**src/rtl/phy_pkg.sv**
```systemverilog
// Shared definitions for the SerDes link block.
// Holds default flit/lane/FIFO sizes, the TX state encoding and a small
// helper used for elaboration-time parameter checks.
package phy_pkg;

    localparam int FLIT_W_DEF   = 32;
    localparam int LANE_W_DEF   = 8;
    localparam int RX_DEPTH_DEF = 4;

    typedef enum logic {
        TX_IDLE = 1'b0,
        TX_SEND = 1'b1
    } tx_state_e;

    function automatic bit is_pow2(input int v);
        return (v > 0) && ((v & (v - 1)) == 0);
    endfunction

endpackage

```
**src/rtl/phy_rx_fifo.sv**
```systemverilog
// Receive FIFO for assembled flits.
// Ports:
//   clk, rst          clock and synchronous active-high reset
//   push_i, wdata_i   write request and data; ignored when full unless a
//                     pop happens in the same cycle
//   pop_i             remove head; ignored when empty
//   rdata_o           current head entry
//   full_o, empty_o   occupancy flags
//   count_o           number of stored entries (0..DEPTH)
module phy_rx_fifo
    import phy_pkg::*;
#(
    parameter int WIDTH = FLIT_W_DEF,
    parameter int DEPTH = RX_DEPTH_DEF,
    parameter int CNT_W = $clog2(DEPTH + 1)
) (
    input  logic             clk,
    input  logic             rst,
    input  logic             push_i,
    input  logic [WIDTH-1:0] wdata_i,
    input  logic             pop_i,
    output logic [WIDTH-1:0] rdata_o,
    output logic             full_o,
    output logic             empty_o,
    output logic [CNT_W-1:0] count_o
);

    localparam int PTR_W = $clog2(DEPTH);

    logic [WIDTH-1:0] mem_q [DEPTH];
    logic [PTR_W-1:0] wr_ptr_q, rd_ptr_q;
    logic [CNT_W-1:0] count_q, count_d;
    logic             do_push, do_pop;

    assign full_o  = (count_q == CNT_W'(DEPTH));
    assign empty_o = (count_q == '0);
    assign count_o = count_q;
    assign rdata_o = mem_q[rd_ptr_q];

    // A push into a full FIFO is only legal when the head leaves at the same edge.
    assign do_pop  = pop_i & ~empty_o;
    assign do_push = push_i & (~full_o | do_pop);

    always_comb begin
        count_d = count_q;
        case ({do_push, do_pop})
            2'b10:   count_d = count_q + 1'b1;
            2'b01:   count_d = count_q - 1'b1;
            default: count_d = count_q;
        endcase
    end

    // Pointers wrap naturally because DEPTH is a power of two.
    always_ff @(posedge clk) begin
        if (rst) begin
            wr_ptr_q <= '0;
            rd_ptr_q <= '0;
            count_q  <= '0;
        end else begin
            if (do_push) wr_ptr_q <= wr_ptr_q + 1'b1;
            if (do_pop)  rd_ptr_q <= rd_ptr_q + 1'b1;
            count_q <= count_d;
        end
    end

    always_ff @(posedge clk) begin
        if (do_push) mem_q[wr_ptr_q] <= wdata_i;
    end

endmodule

```
**src/rtl/phy_serdes_link.sv**
```systemverilog
// Flit-to-lane serialiser / lane-to-flit deserialiser for a router port.
// Ports:
//   clk, rst                    clock, synchronous active-high reset
//   enable_send/enable_receive  gate new TX frames / RX space advertisement
//   input_*                     router TX flit handshake (1-entry holding reg)
//   output_*                    router RX flit handshake (FIFO head)
//   serial_data_out, write_req_send   outgoing lane beats and frame strobe
//   write_ready_ack             peer can take one whole frame
//   serial_data_in, read_req_received incoming lane beats and frame strobe
//   read_ready                  this side can take one whole frame
//   rx_frame_err                one-cycle pulse on truncated or dropped frame
module phy_serdes_link
    import phy_pkg::*;
#(
    parameter int FLIT_W    = FLIT_W_DEF,
    parameter int LANE_W    = LANE_W_DEF,
    parameter int RX_DEPTH  = RX_DEPTH_DEF,
    parameter bit MSB_FIRST = 1'b0
) (
    input  logic              clk,
    input  logic              rst,
    input  logic              enable_send,
    input  logic              enable_receive,
    input  logic [FLIT_W-1:0] input_data_from_router,
    input  logic              input_valid,
    output logic              input_ready,
    output logic [FLIT_W-1:0] output_data_to_router,
    output logic              output_valid,
    input  logic              output_ready,
    output logic [LANE_W-1:0] serial_data_out,
    output logic              write_req_send,
    input  logic              write_ready_ack,
    input  logic [LANE_W-1:0] serial_data_in,
    input  logic              read_req_received,
    output logic              read_ready,
    output logic              rx_frame_err
);

    localparam int BEATS  = FLIT_W / LANE_W;
    localparam int BEAT_W = $clog2(BEATS + 1);
    localparam int CNT_W  = $clog2(RX_DEPTH + 1);

    if (FLIT_W % LANE_W != 0) begin : g_bad_width
        $error("FLIT_W must be a multiple of LANE_W");
    end
    if (!is_pow2(RX_DEPTH) || RX_DEPTH < 2) begin : g_bad_depth
        $error("RX_DEPTH must be a power of two and at least 2");
    end

    // ---------------- TX side ----------------
    tx_state_e         state_q, state_d;
    logic              tx_full_q, tx_full_d;
    logic [BEAT_W-1:0] tx_beat_q, tx_beat_d;
    logic [FLIT_W-1:0] tx_data_q, tx_data_d;
    logic              tx_last;

    assign input_ready = ~tx_full_q;
    assign tx_last     = (tx_beat_q == BEAT_W'(BEATS - 1));

    always_ff @(posedge clk) begin
        if (rst) begin
            state_q   <= TX_IDLE;
            tx_full_q <= 1'b0;
            tx_beat_q <= '0;
        end else begin
            state_q   <= state_d;
            tx_full_q <= tx_full_d;
            tx_beat_q <= tx_beat_d;
        end
    end

    always_ff @(posedge clk) begin
        tx_data_q <= tx_data_d;
    end

    // The holding register doubles as the shift register: the outgoing beat
    // is always taken from one end and the flit shifts toward it each beat.
    always_comb begin
        state_d   = state_q;
        tx_full_d = tx_full_q;
        tx_beat_d = tx_beat_q;
        tx_data_d = tx_data_q;
        if (input_valid && !tx_full_q) begin
            tx_full_d = 1'b1;
            tx_data_d = input_data_from_router;
        end
        case (state_q)
            TX_IDLE: begin
                if (tx_full_q && enable_send && write_ready_ack) begin
                    state_d   = TX_SEND;
                    tx_beat_d = '0;
                end
            end
            TX_SEND: begin
                tx_data_d = MSB_FIRST ? (tx_data_q << LANE_W) : (tx_data_q >> LANE_W);
                if (tx_last) begin
                    state_d   = TX_IDLE;
                    tx_full_d = 1'b0;
                    tx_beat_d = '0;
                end else begin
                    tx_beat_d = tx_beat_q + 1'b1;
                end
            end
            default: state_d = TX_IDLE;
        endcase
    end

    always_comb begin
        write_req_send  = 1'b0;
        serial_data_out = '0;
        if (state_q == TX_SEND) begin
            write_req_send  = 1'b1;
            serial_data_out = MSB_FIRST ? tx_data_q[FLIT_W-1 -: LANE_W]
                                        : tx_data_q[LANE_W-1:0];
        end
    end

    // ---------------- RX side ----------------
    logic [BEAT_W-1:0] rx_beat_q, rx_beat_d;
    logic [FLIT_W-1:0] rx_asm_q, rx_asm_d, rx_asm_next;
    logic              err_q, err_d;
    logic              rx_busy, frame_done;
    logic              fifo_full, fifo_empty, fifo_pop;
    logic [FLIT_W-1:0] fifo_rdata;
    logic [CNT_W-1:0]  rx_count;

    assign rx_busy    = (rx_beat_q != '0);
    assign frame_done = read_req_received && (rx_beat_q == BEAT_W'(BEATS - 1));
    assign fifo_pop   = output_ready & ~fifo_empty;

    // Beat 0 must end up at the end of the flit it was taken from on the TX side.
    assign rx_asm_next = MSB_FIRST
        ? ((rx_asm_q << LANE_W) | FLIT_W'(serial_data_in))
        : ((rx_asm_q >> LANE_W) | (FLIT_W'(serial_data_in) << (FLIT_W - LANE_W)));

    always_comb begin
        rx_beat_d = rx_beat_q;
        rx_asm_d  = rx_asm_q;
        err_d     = 1'b0;
        if (read_req_received) begin
            rx_asm_d  = rx_asm_next;
            rx_beat_d = frame_done ? '0 : rx_beat_q + 1'b1;
            // A full FIFO with no pop this cycle drops the completed flit.
            if (frame_done && fifo_full && !fifo_pop) err_d = 1'b1;
        end else if (rx_busy) begin
            rx_beat_d = '0;
            err_d     = 1'b1;
        end
    end

    always_ff @(posedge clk) begin
        if (rst) begin
            rx_beat_q <= '0;
            err_q     <= 1'b0;
        end else begin
            rx_beat_q <= rx_beat_d;
            err_q     <= err_d;
        end
    end

    always_ff @(posedge clk) begin
        rx_asm_q <= rx_asm_d;
    end

    phy_rx_fifo #(
        .WIDTH (FLIT_W),
        .DEPTH (RX_DEPTH)
    ) u_rx_fifo (
        .clk     (clk),
        .rst     (rst),
        .push_i  (frame_done),
        .wdata_i (rx_asm_next),
        .pop_i   (fifo_pop),
        .rdata_o (fifo_rdata),
        .full_o  (fifo_full),
        .empty_o (fifo_empty),
        .count_o (rx_count)
    );

    // rst is folded in so read_ready stays low for the whole reset window.
    assign read_ready            = ~rst & enable_receive & ~rx_busy & (rx_count < CNT_W'(RX_DEPTH));
    assign output_valid          = ~fifo_empty;
    assign output_data_to_router = fifo_empty ? '0 : fifo_rdata;
    assign rx_frame_err          = err_q;

endmodule
```
**config.mk**
```make
export PLATFORM = ihp-sg13g2
export DESIGN_NAME = phy_serdes_link
export DESIGN_NICKNAME = d
export VERILOG_FILES = /design/src/rtl/phy_pkg.sv /design/src/rtl/phy_rx_fifo.sv /design/src/rtl/phy_serdes_link.sv
export SDC_FILE = /design/constraint.sdc
export NUM_CORES = 1
export LEC_CHECK = 0
export CAP_MARGIN = 20
export CORE_ASPECT_RATIO = 0.6
export CORE_MARGIN = 20
export CORE_UTILIZATION = 28
export CTS_BUF_LIST = sg13g2_buf_2
export CTS_CLUSTER_SIZE = 7
export DETAILED_ROUTE_END_ITERATION = 8
export DONT_BUFFER_PORTS = 1
export GPL_TIMING_DRIVEN = 0
export PLACE_DENSITY = 0.55
export SYNTH_ARGS = -nofsm -noshare
export SYNTH_HDL_FRONTEND = slang
export SYNTH_HIERARCHICAL = 1
export SYNTH_SLANG_ARGS = --single-unit
```
**constraint.sdc**
```tcl
create_clock -name clk -period 2.5 [get_ports clk]
set_clock_uncertainty 0.2 [all_clocks]
set_input_delay 0.375 -clock clk [delete_from_list [all_inputs] [get_ports clk]]
set_output_delay 0.375 -clock clk [all_outputs]
set_load 0.01 [all_outputs]
```
**ihp-sg13g2_excerpts/config.mk**
```make
# Some lines of ihp-sg13g2/config.mk
# The design's config.mk overrides what is set with ?=.
export DONT_USE_CELLS += \
sg13g2_lgcp_1 \
sg13g2_sighold \
sg13g2_slgcp_1 \
sg13g2_dfrbp_2
export IO_PLACER_V ?= Metal2
export IO_PLACER_H ?= Metal3
export CORE_MARGIN ?= 17.5
export PLACE_DENSITY ?= 0.65
export MIN_ROUTING_LAYER    ?= Metal2
export MAX_ROUTING_LAYER    ?= Metal5
```
**ihp-sg13g2_excerpts/tech.lef**
```lef
# Some lines of ihp-sg13g2/lef/sg13g2_tech.lef
LAYER Metal1
  TYPE ROUTING ;
  DIRECTION HORIZONTAL ;
  PITCH 0.42 ;
  WIDTH 0.16 ;
END Metal1
LAYER Metal2
  TYPE ROUTING ;
  DIRECTION VERTICAL ;
  PITCH 0.48 ;
  WIDTH 0.20 ;
END Metal2
LAYER Metal3
  TYPE ROUTING ;
  DIRECTION HORIZONTAL ;
  PITCH 0.42 ;
  WIDTH 0.20 ;
END Metal3
LAYER Metal4
  TYPE ROUTING ;
  DIRECTION VERTICAL ;
  PITCH 0.48 ;
  WIDTH 0.20 ;
END Metal4
LAYER Metal5
  TYPE ROUTING ;
  DIRECTION HORIZONTAL ;
  PITCH 0.42 ;
  WIDTH 0.20 ;
END Metal5
# Some lines of ihp-sg13g2/lef/sg13g2_stdcell.lef
SITE CoreSite
  CLASS CORE ;
  SIZE 0.48 BY 3.78 ;
END CoreSite
```
**ihp-sg13g2_excerpts/setRC.tcl**
```tcl
# Some lines of ihp-sg13g2/setRC.tcl
# Resistance in kohm and capacitance in pF, per um of wire. Final timing uses extracted values instead.
set_layer_rc -layer Metal2 -resistance 2.53519E-03 -capacitance 1.69121E-04
set_layer_rc -layer Metal3 -resistance 1.54329E-03 -capacitance 1.82832E-04
set_layer_rc -layer Metal4 -resistance 6.31424E-04 -capacitance 1.66454E-04
set_layer_rc -layer Metal5 -resistance 6.84051E-04 -capacitance 8.57431E-05
set_wire_rc -signal -resistance 2.07259E-03 -capacitance 1.73072E-04
set_wire_rc -clock -resistance 2.48603E-03 -capacitance 1.44812E-04
```
**ihp-sg13g2_excerpts/cells.lib**
```liberty
/* An excerpt, not the whole library; the values are those that the flow read. It holds, for a
   selection of cell families, the type with the most total area after synthesis of run 1. Some
   cells of the worst setup path after synthesis of run 1 are included. Delay tables are given for
   some arcs of that path, cut to the rows and columns near its slews and loads. Where several
   tables fit an arc's edges, the slowest sets its delay; tables that set no delay on this path are
   left out. The other tables are samples, cut to their first index points. Other cells, attributes
   and tables are omitted. */
/* ihp-sg13g2/lib/sg13g2_stdcell_typ_1p20V_25C.lib */
library (sg13g2_stdcell_typ_1p20V_25C) {
  delay_model : table_lookup;
  capacitive_load_unit (1,pf);
  leakage_power_unit : "1pW";
  time_unit : "1ns";
  voltage_unit : "1V";
  nom_temperature : 25;
  nom_voltage : 1.2;
  operating_conditions (sg13g2_stdcell_typ_1p20V_25C) {
    process : 1;
    temperature : 25;
    voltage : 1.2;
  }
  power_lut_template (POWER_7x7ds1) {
    variable_1 : input_transition_time;
    variable_2 : total_output_net_capacitance;
  }
  lu_table_template (TIMING_DELAY_7x7ds1) {
    variable_1 : input_net_transition;
    variable_2 : total_output_net_capacitance;
  }
  power_lut_template (passive_POWER_7x1ds1) {
    variable_1 : input_transition_time;
  }
  cell (sg13g2_buf_16) {
    area : 45.36;
    pin (X) {
      direction : "output";
      function : "A";
      max_capacitance : 4.8;
      timing () {
        related_pin : "A";
        timing_sense : positive_unate;
        timing_type : combinational;
        cell_rise (TIMING_DELAY_7x7ds1) {
          index_1 ("0.0186, 0.0966, 0.174");
          index_2 ("0.001, 0.3744");
          values ( \
            "0.0559696, 0.129942", \
            "0.09361, 0.168776", \
            "0.118026, 0.195208" \
          );
        }
      }
    }
    pin (A) {
      direction : "input";
      capacitance : 0.0170499;
      rise_capacitance : 0.0173358;
      fall_capacitance : 0.016764;
    }
  }
  cell (sg13g2_buf_4) {
    area : 14.5152;
    pin (X) {
      direction : "output";
      function : "A";
      max_capacitance : 1.2;
      timing () {
        related_pin : "A";
        timing_sense : positive_unate;
        timing_type : combinational;
        cell_rise (TIMING_DELAY_7x7ds1) {
          index_1 ("0.0186, 0.0966");
          index_2 ("0.001, 0.0936, 0.156");
          values ( \
            "0.0708627, 0.146472, 0.190494", \
            "0.112562, 0.189354, 0.233147" \
          );
        }
      }
    }
    pin (A) {
      direction : "input";
      capacitance : 0.00370215;
      rise_capacitance : 0.0038592;
      fall_capacitance : 0.00354511;
    }
  }
  cell (sg13g2_buf_8) {
    area : 23.5872;
    cell_leakage_power : 692.69;
    pin (X) {
      direction : "output";
      function : "A";
      max_capacitance : 2.4;
    }
    pin (A) {
      direction : "input";
      capacitance : 0.00856578;
      rise_capacitance : 0.00870885;
      fall_capacitance : 0.00842272;
    }
  }
  cell (sg13g2_dfrbpq_1) {
    area : 48.9888;
    cell_leakage_power : 510.516;
    pin (Q) {
      direction : "output";
      function : "IQ";
      max_capacitance : 0.3;
      timing () {
        related_pin : "CLK";
        timing_sense : non_unate;
        timing_type : rising_edge;
        cell_rise (TIMING_DELAY_7x7ds1) {
          index_1 ("0.0186, 0.0966");
          index_2 ("0.001, 0.0234, 0.039");
          values ( \
            "0.156312, 0.221556, 0.264872", \
            "0.193883, 0.259702, 0.303134" \
          );
        }
      }
    }
    pin (CLK) {
      direction : "input";
      capacitance : 0.00276968;
      rise_capacitance : 0.00296935;
      fall_capacitance : 0.00253673;
      internal_power () {
        rise_power (passive_POWER_7x1ds1) {
          index_1 ("0.0186, 0.0966");
          values ( \
            "0.0110468, 0.0106605" \
          );
        }
      }
    }
    pin (D) {
      direction : "input";
      capacitance : 0.00141962;
      rise_capacitance : 0.00140953;
      fall_capacitance : 0.00142972;
    }
    pin (RESET_B) {
      direction : "input";
      capacitance : 0.00508666;
      rise_capacitance : 0.00509659;
      fall_capacitance : 0.00507838;
    }
    ff (IQ,IQN) {
      clear : "RESET_B'";
      clocked_on : "CLK";
      next_state : "D";
    }
  }
  cell (sg13g2_mux2_1) {
    area : 18.144;
    cell_leakage_power : 246.339;
    pin (X) {
      direction : "output";
      function : "(!S*A0)+(S*A1)";
      max_capacitance : 0.3;
      timing () {
        related_pin : "S";
        timing_sense : negative_unate;
        timing_type : combinational;
        when : "(A0 * !A1)";
        cell_fall (TIMING_DELAY_7x7ds1) {
          index_1 ("0.0186, 0.0966");
          index_2 ("0.001, 0.0234");
          values ( \
            "0.138607, 0.204684", \
            "0.171992, 0.237997" \
          );
        }
      }
      internal_power () {
        related_pin : "S";
        rise_power (POWER_7x7ds1) {
          index_1 ("0.0186, 0.0966, 0.174");
          index_2 ("0.001, 0.0234");
          values ( \
            "0.00907677, 0.00945737", \
            "0.00898543, 0.00934673", \
            "0.00895423, 0.00924473" \
          );
        }
      }
    }
    pin (A0) {
      direction : "input";
      capacitance : 0.00278055;
      rise_capacitance : 0.00282301;
      fall_capacitance : 0.00273808;
    }
    pin (A1) {
      direction : "input";
      capacitance : 0.00288461;
      rise_capacitance : 0.0029269;
      fall_capacitance : 0.00284232;
    }
    pin (S) {
      direction : "input";
      capacitance : 0.00505031;
      rise_capacitance : 0.00509659;
      fall_capacitance : 0.00500403;
    }
  }
  cell (sg13g2_nor3_1) {
    area : 9.072;
    pin (Y) {
      direction : "output";
      function : "!(A+B+C)";
      max_capacitance : 0.3;
      timing () {
        related_pin : "C";
        timing_sense : negative_unate;
        timing_type : combinational;
        cell_fall (TIMING_DELAY_7x7ds1) {
          index_1 ("0.0186, 0.0966");
          index_2 ("0.001, 0.0234");
          values ( \
            "0.0238641, 0.073307", \
            "0.0474234, 0.119443" \
          );
        }
      }
    }
    pin (A) {
      direction : "input";
      capacitance : 0.00301098;
      rise_capacitance : 0.00297013;
      fall_capacitance : 0.00305182;
    }
    pin (B) {
      direction : "input";
      capacitance : 0.00302226;
      rise_capacitance : 0.00301265;
      fall_capacitance : 0.00303188;
    }
    pin (C) {
      direction : "input";
      capacitance : 0.00289876;
      rise_capacitance : 0.00297618;
      fall_capacitance : 0.00282134;
    }
  }
  cell (sg13g2_o21ai_1) {
    area : 9.072;
    pin (Y) {
      direction : "output";
      function : "!((A1+A2)*B1)";
      max_capacitance : 0.3;
      timing () {
        related_pin : "A2";
        timing_sense : negative_unate;
        timing_type : combinational;
        cell_fall (TIMING_DELAY_7x7ds1) {
          index_1 ("0.0186, 0.0966, 0.174");
          index_2 ("0.001, 0.0234, 0.039");
          values ( \
            "0.0393224, 0.133673, 0.19786", \
            "0.0625656, 0.168741, 0.233757", \
            "0.0752713, 0.197652, 0.26575" \
          );
        }
      }
    }
    pin (A1) {
      direction : "input";
      capacitance : 0.00337155;
      rise_capacitance : 0.00346418;
      fall_capacitance : 0.00327892;
    }
    pin (A2) {
      direction : "input";
      capacitance : 0.0033406;
      rise_capacitance : 0.00352754;
      fall_capacitance : 0.00315366;
    }
    pin (B1) {
      direction : "input";
      capacitance : 0.00320963;
      rise_capacitance : 0.00329962;
      fall_capacitance : 0.00311964;
    }
  }
  cell (sg13g2_or2_2) {
    area : 10.8864;
    pin (X) {
      direction : "output";
      function : "(A+B)";
      max_capacitance : 0.6;
      timing () {
        related_pin : "B";
        timing_sense : positive_unate;
        timing_type : combinational;
        cell_rise (TIMING_DELAY_7x7ds1) {
          index_1 ("0.0186, 0.0966");
          index_2 ("0.001, 0.0468, 0.078");
          values ( \
            "0.0626715, 0.1338, 0.177295", \
            "0.102294, 0.174421, 0.217997" \
          );
        }
      }
    }
    pin (A) {
      direction : "input";
      capacitance : 0.00245609;
      rise_capacitance : 0.00244437;
      fall_capacitance : 0.00246782;
    }
    pin (B) {
      direction : "input";
      capacitance : 0.00228363;
      rise_capacitance : 0.00233603;
      fall_capacitance : 0.00223122;
    }
  }
}
```
# [Use of the excerpt's cells after synthesis of run 1]
[synth_cells_by_type] cell_type="dfrbpq_1" count=202 area_um2=9895.7
[synth_cells_by_type] cell_type="mux2_1" count=191 area_um2=3465.5
[synth_cells_by_type] cell_type="buf_8" count=17 area_um2=401.0
[synth_cells_by_type] cell_type="buf_16" count=2 area_um2=90.7
[synth_cells_by_type] cell_type="nor3_1" count=5 area_um2=45.4
[synth_cells_by_type] cell_type="o21ai_1" count=5 area_um2=45.4
[synth_cells_by_type] cell_type="buf_4" count=1 area_um2=14.5
[synth_cells_by_type] cell_type="or2_2" count=1 area_um2=10.9
[synth_cells_by_type] cell_type="other types (25)" count=197 area_um2=2805.1
[synth_cells_by_type] cell_type="total" count=621 area_um2=16774.1

# [Cell delays on the worst setup path before layout of run 1]
# No wires, ideal clock.
[synth_launch] kind="register to register" launch_clk_at_ns=0.0000
[synth_arcs] cell_type="dfrbpq_1" pins="CLK->Q" edges="rise->rise" input_transition_ns=0.0000 output_load_pF=0.0173 cell_delay_ns=0.1948
[synth_arcs] cell_type="buf_16" pins="A->X" edges="rise->rise" input_transition_ns=0.0798 output_load_pF=0.0214 cell_delay_ns=0.0896
[synth_arcs] cell_type="nor3_1" pins="C->Y" edges="rise->fall" input_transition_ns=0.0222 output_load_pF=0.0073 cell_delay_ns=0.0391
[synth_arcs] cell_type="buf_1" pins="A->X" edges="fall->fall" input_transition_ns=0.0444 output_load_pF=0.0181 cell_delay_ns=0.1061
[synth_arcs] cell_type="nor2b_1" pins="A->Y" edges="fall->rise" input_transition_ns=0.0647 output_load_pF=0.0068 cell_delay_ns=0.0854
[synth_arcs] cell_type="buf_4" pins="A->X" edges="rise->rise" input_transition_ns=0.0821 output_load_pF=0.0196 cell_delay_ns=0.1202
[synth_arcs] cell_type="or2_2" pins="B->X" edges="rise->rise" input_transition_ns=0.0392 output_load_pF=0.0071 cell_delay_ns=0.0826
[synth_arcs] cell_type="o21ai_1" pins="A2->Y" edges="rise->fall" input_transition_ns=0.0292 output_load_pF=0.0159 cell_delay_ns=0.1061
[synth_arcs] cell_type="nor3_2" pins="C->Y" edges="fall->rise" input_transition_ns=0.1112 output_load_pF=0.0363 cell_delay_ns=0.2390
[synth_arcs] cell_type="buf_8" pins="A->X" edges="rise->rise" input_transition_ns=0.2624 output_load_pF=0.0510 cell_delay_ns=0.1596
[synth_arcs] cell_type="mux2_1" pins="S->X" edges="rise->fall" input_transition_ns=0.0484 output_load_pF=0.0014 cell_delay_ns=0.1526
[synth_path_end] arrival_ns=1.3752 required_time_ns=2.1780 slack_ns=0.8029

==> run summary, run 1 <==
The run finished with clean final reports. The number of global-route vias before repair is ~6000. The area of the die is between 80000 and 90000 um2. Sorting the synthesized cells by area gives the leading types as sg13g2_dfrbpq_1, sg13g2_mux2_1, sg13g2_mux4_1, sg13g2_buf_8, sg13g2_nor2b_1. Of all cell types, the one taking the most synthesized area is sg13g2_dfrbpq_1. The most frequent cell after synthesis is sg13g2_dfrbpq_1.

Synthesis handed over a netlist of around 620 instances. For this block, the routed nets add up to around 32 mm of wire. Setup repair after global routing left no endpoint under its margin. The clock sink total came out at 202. The commonest cells after synthesis are sg13g2_dfrbpq_1, sg13g2_mux2_1, sg13g2_nor2b_1. The relative slew slack is 0.8621. The share of synthesized area in the top cell type comes to 0.5899.

For this run, the detailed router's first-pass iteration total came to 4. Entering global routing, the biggest net connects 9 pins. The final cell area excluding filler cells is about 20000 um2.

The via-per-instance ratio came out at 5.348. The Yosys step of the flow raised 4 warnings. Clock-pin slew was measured on the worst setup and hold paths at approximately 70 ps. The site row count is 49. The worst setup path is captured at a register. Dividing the synthesized area by the synthesized cell count gives between 20 and 30 um2. The number of vias after detailed routing is 5300.

The tool flagged a number of max-cap violations equal to 0. The die span in y is 229.6 um. The area growth from synthesis to layout is 19.65%. The final net count is 1013. The final antenna-violating net count is 0. The global-route wire length before repair is 47.33 mm. The worst setup path is of the register to register kind. The clock period minus worst slack came out at around 2300 ps. The peak supply drop is roughly 0.0042 V.

The distinct cell type count after synthesis came out at 33. 93 I/O pins were placed. The antenna diode instance count came out at 0. Among all flip-flop cells after synthesis, the most frequent one is sg13g2_dfrbpq_1. The overall global routing resource usage is 0.05247. The share of the Yosys chip area taken by registers is 0.5899. The number of cells on the worst hold path is 2. The share of the clock period used by the worst path came out at 0.9325. The worst setup slack before clock tree synthesis is -146.7 ps. The critical path data arrival time came out at between 2000 and 2500 ps. TritonCTS built the clock tree. The die outline width is ~360 um. The length in cells of the worst reg-to-reg path came out at 12. For the worst setup path, the data required time is 2630 ps. The root buffer cell chosen for the clock tree is sg13g2_buf_2. The worst setup slack after layout is approximately 170 ps. The total DRC errors in the routed layout is 0.

STA classifies the critical path startpoint as a register. The maximum fanout along the worst path is 8. The initial cell density of the core came out at 0.2872. The post-detailed-placement half-perimeter wirelength came out at between 20 and 25 mm. The post-detailed-route wirelength per cell is around 32 um. The transition time of the tightest slew-check pin came out at 345.8 ps.

The number of antenna violations at the first check in global routing came out at 1. The total area inside the core boundary comes to 58410 um2. The achievable frequency came out at roughly 430 MHz. The reported leakage power is ~2500 nW.

Counting the buffers created by CTS gives 56. The count of endpoints failing hold in the final timing report came to 0. The insertion delay of the later-clocked pin in the worst-skew pair came out at 480 ps. Counting along the longest clock path gives a buffer depth of 3. The max-fanout violation count is 0. In this run the power density over the cells is 325.5 nW/um2. Synthesis inferred just over 200 register bits. The final count of pins violating max slew came out at 0. The fraction of final layout cells with drive strength greater than 1 is 0.1261. The number of buffers added on ports is 0. The tightest min-delay check is of the register to register type. The congestion estimate from routability-driven global placement came to roughly 0.47.

The post-synthesis cell area came out at between 15000 and 20000 um2. The detailed router finished its first iteration with 167 violations. The total setup violations reported at the end of the flow is 0. In this run the cell area measured after placement is about 18000 um2.

The number of well-tap cells placed came out at 0. The total overflow left after global routing is 0. The clock tree synthesis step divided the H-tree into 3 levels.
logic make-up after synthesis:
| group | share of synthesized area |
|---|---|
| flip-flops | 0.5899 |
| other | 0.0008653 |
| XOR/XNOR | 0.006923 |
| buffers and inverters | 0.04348 |
| multiplexers | 0.2900 |
| AND/OR/NAND/NOR | 0.05700 |
| AO/OA/AOI/OAI | 0.01179 |
repair_timing:
action | CTS | global route
hold endpoints to repair | 91 | 9
setup buffers | 3 | 0
setup endpoints to repair | 74 | 74
gates resized for setup | 6 | 10
pin swaps | 2 | 0
hold buffers | 49 | 2
sequential cells by signal, indices dropped and copies added (netlist names), named ones only:
register            flops
tx_data_q              32
u_rx_fifo/count_o       3
state_q                 1
tx_beat_q               3
tx_full_q               1
rx_beat_q               3
u_rx_fifo/wr_ptr_q      2
rx_asm_q               24
rx_frame_err            1
u_rx_fifo/rd_ptr_q      2
u_rx_fifo/mem_q       128
report_power, final:
part           switching (mW)  internal, mW
sequential              0.119          4.62
combinational           0.140         0.304
clock                   0.861         0.485
total                    1.12          5.41
layer usage:
metal | vias to the layer above | track usage | routed length [um] | part of all wire
Metal2 | 2372 | 0.1009 | 14500 | 0.45
Metal3 | 19 | 0.1075 | 17490 | 0.54
Metal4 | 2 | 0 | 87 | 0.0027
Metal1 | 2907 | - | - | -
Metal5 | - | 0 | 14 | 0.00044
layout by cell type, fill, tap and decap left out, drive strengths merged, types with 4 or more instances in the layout:
cell type,instances
nand3,4
tiehi,202
nor2b,37
nor2,16
xnor2,4
mux4,32
a21oi,14
inv,35
nand2,21
and2,10
xor2,4
nand2b,4
dlygate4sd3,51
mux2,200
buf,134
dfrbpq,202
nor3,7
o21ai,5
critical path, stage by stage (launching register included):
cell	delay, ps
sg13g2_dfrbpq_1	200
sg13g2_buf_8	70
sg13g2_buf_1	150
sg13g2_nor3_2	80
sg13g2_buf_4	120
sg13g2_nor2b_1	90
sg13g2_buf_4	130
sg13g2_or2_2	90
sg13g2_o21ai_1	130
sg13g2_nor2_2	250
sg13g2_buf_8	150
sg13g2_buf_1	290
sg13g2_mux2_1	230
layout make-up:
cell class                 count  area (um2)
sequential                   202        9896
multi-input combinational    367        6142
tie                          202        1466
timing repair buffer          86        1152
clock buffer                  57       517.1
clock inverter                27       159.7
inverter                       8       43.55
buffer                        42       694.9
fill                        3672       38340
path summary, 6_finish.rpt:
path	from	to	slack [ps]
worst max-delay path	u_rx_fifo/count_o[1]	u_rx_fifo/mem_q[1][19]	170
worst min register to register	tx_beat_q[2]	tx_beat_q[2]	80
worst max register to register	u_rx_fifo/count_o[1]	u_rx_fifo/mem_q[1][19]	170
worst min-delay path	tx_beat_q[2]	tx_beat_q[2]	80
per-stage QoR:
stage                     power, mW  hold slack, ps    util  instances  TNS (ps)
after global placement        5.188           58.81  0.3120        821         0
final                         6.534           83.22  0.3436        991         0
after CTS                     6.561           3.700  0.3425        989         0
after global routing          6.777           76.46  0.3436        991         0
after detailed placement      5.196           64.81  0.3160        853     -6877
after floorplan               5.103           50.56       -        821         0
No activity file was read; power rests on OpenSTA's default activity.
==> run 2: changes to the inputs <==
--- a/constraint.sdc
+++ b/constraint.sdc
@@ -4,2 +4,2 @@
 set_output_delay 0.375 -clock clk [all_outputs]
-set_load 0.01 [all_outputs]
+set_load 0.05 [all_outputs]
==> run 2 against run 1 <==
Sequential power about the same; die area is the same; global-route usage hardly changed; clock-buffer cell count is the same; wire length barely moved; cell area is 0.60% higher; critical path depth unchanged; critical path type unchanged; register-to-register slack better by 20 ps; hold slack hardly changed; total power increased by 0.41%; core utilization is 0.20 points higher; via count barely moved.
==> run summary, run 2 (synthesis results as in run 1) <==
The die outline width came out at between 300 and 400 um. The required time at the endpoint of the critical path is 2630 ps. The register with the most flip-flops is u_rx_fifo/mem_q. The most common cell after layout, fill and taps aside is sg13g2_tiehi. 0 antenna diodes ended up in the layout. After detailed placement, the design holds a cell count of roughly 850. The cell sitting at the root of the clock tree is a sg13g2_buf_2.

The final antenna-violating net count is 0. The clock sink total came out at between 200 and 250. The area taken by flip-flops and latches came out at a little under 10000 um2. For this run, the detailed router's first-pass iteration total came to 4.

The area of the die came out at 81730 um2. Derived from the worst setup path, the maximum achievable clock frequency is around 430 MHz. At the pin with the least slew margin, the transition time is 510.8 ps. Detailed placement finished with a half-perimeter wire length of between 20 and 25 mm. The critical path data arrival time is around 2400 ps. The initial cell density of the core is 0.2872. Leaving out fill and tap cells, the most frequent cells in the layout are sg13g2_tiehi, sg13g2_dfrbpq_1, sg13g2_mux2_1, sg13g2_buf_2, sg13g2_dlygate4sd3_1. Of all nets on the critical path, the largest fanout is 8. Across the VDD grid, the largest voltage drop is approximately 0.0042 V. The number of antenna violations at the first check in global routing is 1. The worst setup slack after layout came out at about 180 ps.

The insertion delay of the later-clocked pin in the worst-skew pair came out at about 480 ps. The weighted congestion at the end of routability-driven global placement is 0.4749. The pin count of the biggest net entering global routing is 9. The count of endpoints failing hold in the final timing report came out at 0.

The number of global-route vias before repair came out at 6037. The clock period minus worst slack came out at around 2300 ps. The critical path launch point type is a register. In the global route stage, overall resource usage came out at 0.05254. Setup repair after global routing left no endpoint under its margin. The via-per-instance ratio is roughly 5.3. The total setup violations reported at the end of the flow came out at 0.

Summing over every cut layer, the via total after detailed routing is ~5300. The maximum clock insertion buffer count came out at 3. Once layout is complete, the cells apart from fillers number between 900 and 1000. The max-fanout violation count came out at 0.

The routed wire length is 32.11 mm. The type of destination of the critical path is a register. The power density of the placed cells is 324.9 nW/um2. The run finished with clean final reports. Clock tree synthesis inserted a total of 56 buffers.

The share of the clock period used by the worst path came out at 0.9264. The total overflow left after global routing is 0. The site row count is between 40 and 50. The end-of-flow core utilization is 0.3457. After filler insertion, the fill cell instance count of the layout stands at 3664. Measured along the y axis, the die boundary spans 229.6 um. The area growth from synthesis to layout is 20.37%. The largest registers in the layout are u_rx_fifo/mem_q x128, tx_data_q x32, rx_asm_q x24. In this run, the number of DRC markers left after iteration 0 of detailed routing was between 150 and 200. The worst setup slack before clock tree synthesis is -146.7 ps. The number of flip-flops in the largest register came out at about 130. The final count of pins violating max slew is 0. The number of maximum-capacitance constraint violations came out at 0.

The standard cell core area came out at 58410 um2. The global-route wire length before repair came out at 47.35 mm. The final net count is between 1000 and 1500. The reported leakage power is ~2500 nW. The path class of the tightest hold or removal check is register to register. The fraction of final layout cells with drive strength greater than 1 came out at 0.1574. The number of I/O pins is 93. The post-detailed-route wirelength per cell came out at between 30 and 40 um. The number of well-tap cells placed came out at 0. The multi-input combinational cell area came out at just over 6000 um2.

The register clock-pin slew on the reported worst setup and hold paths came out at ~70 ps. The depth of the CTS H-tree is 3. The setup path with the least slack is of type register to register. The number of buffers added on ports is 0.

For this run, design rule violations remaining after detail routing come to 0. The worst pin sits at a relative slew slack of 0.7963. TritonCTS built the clock tree.
## run 2: cell types whose count changed in the layout (fill, tap and decap cells not counted)
cell	before	now
sg13g2_and2_2	0	2
sg13g2_and2_1	10	8
sg13g2_dfrbpq_2	0	1
sg13g2_buf_1	33	32
sg13g2_nor2b_2	1	27
sg13g2_buf_2	75	73
sg13g2_nor2b_1	36	10
sg13g2_inv_1	30	29
sg13g2_dfrbpq_1	202	201
sg13g2_inv_2	4	5
sg13g2_buf_4	5	8
## run 2: routing by layer
metal / share of wire / vias up / GRT usage / wire, um
Metal2: 0.45 / 2370 / 0.1011 / 14500
Metal3: 0.55 / 18 / 0.1075 / 17510
Metal4: 0.0026 / 2 / 0 / 85
Metal1: - / 2905 / - / -
Metal5: 0.00044 / - / 0 / 14
## run 2: area by class of cell
| type | count | area share |
|---|---|---|
| Multi-Input combinational cell | 367 | 0.3090 |
| Timing Repair Buffer | 86 | 0.05796 |
| Inverter | 8 | 0.002247 |
| Buffer | 42 | 0.03442 |
| Sequential cell | 202 | 0.4902 |
| Clock buffer | 57 | 0.02561 |
| Clock inverter | 27 | 0.007908 |
| Tie cell | 202 | 0.07261 |
## run 2: stage by stage
stage / setup TNS, ps / hold slack [ps] / area, um2 / total power, mW
after floorplan: 0 / 50.56 / 18230 / 5.115
after global placement: 0 / 58.81 / 18230 / 5.199
after detailed placement: -6877 / 64.81 / 18460 / 5.207
after CTS: 0 / 3.702 / 20110 / 6.590
after global routing: 0 / 76.46 / 20190 / 6.807
final: 0 / 83.24 / 20190 / 6.560
## run 2: worst max-delay path: stages, from the launching register on
cell	delay [ps]
sg13g2_dfrbpq_1	200
sg13g2_buf_8	70
sg13g2_buf_1	150
sg13g2_nor3_2	80
sg13g2_buf_4	120
sg13g2_nor2b_1	90
sg13g2_buf_4	130
sg13g2_or2_2	90
sg13g2_o21ai_1	130
sg13g2_nor2_2	250
sg13g2_buf_8	150
sg13g2_buf_1	270
sg13g2_mux2_1	220
## run 2: final timing paths
path / start / end / slack (ps) / depth (start not counted)
worst min-delay path: tx_beat_q[2] / tx_beat_q[2] / 80 / 2
worst max register to register: u_rx_fifo/count_o[1] / u_rx_fifo/mem_q[1][19] / 180 / 12
worst min register to register: tx_beat_q[2] / tx_beat_q[2] / 80 / 2
worst max-delay path: u_rx_fifo/count_o[1] / u_rx_fifo/mem_q[1][19] / 180 / 12
## run 2: power breakdown
group          switching, mW  internal [mW]
Combinational          0.150          0.321
Clock                  0.859          0.485
Sequential             0.119           4.62
Total                   1.13           5.43
## run 2: timing repair
item,CTS,global route
hold buffers,49,2
endpoints found under the setup margin,77,82
gates resized for setup,38,12
setup buffers,3,0
endpoints found under the hold margin,91,9
pin swaps,2,0
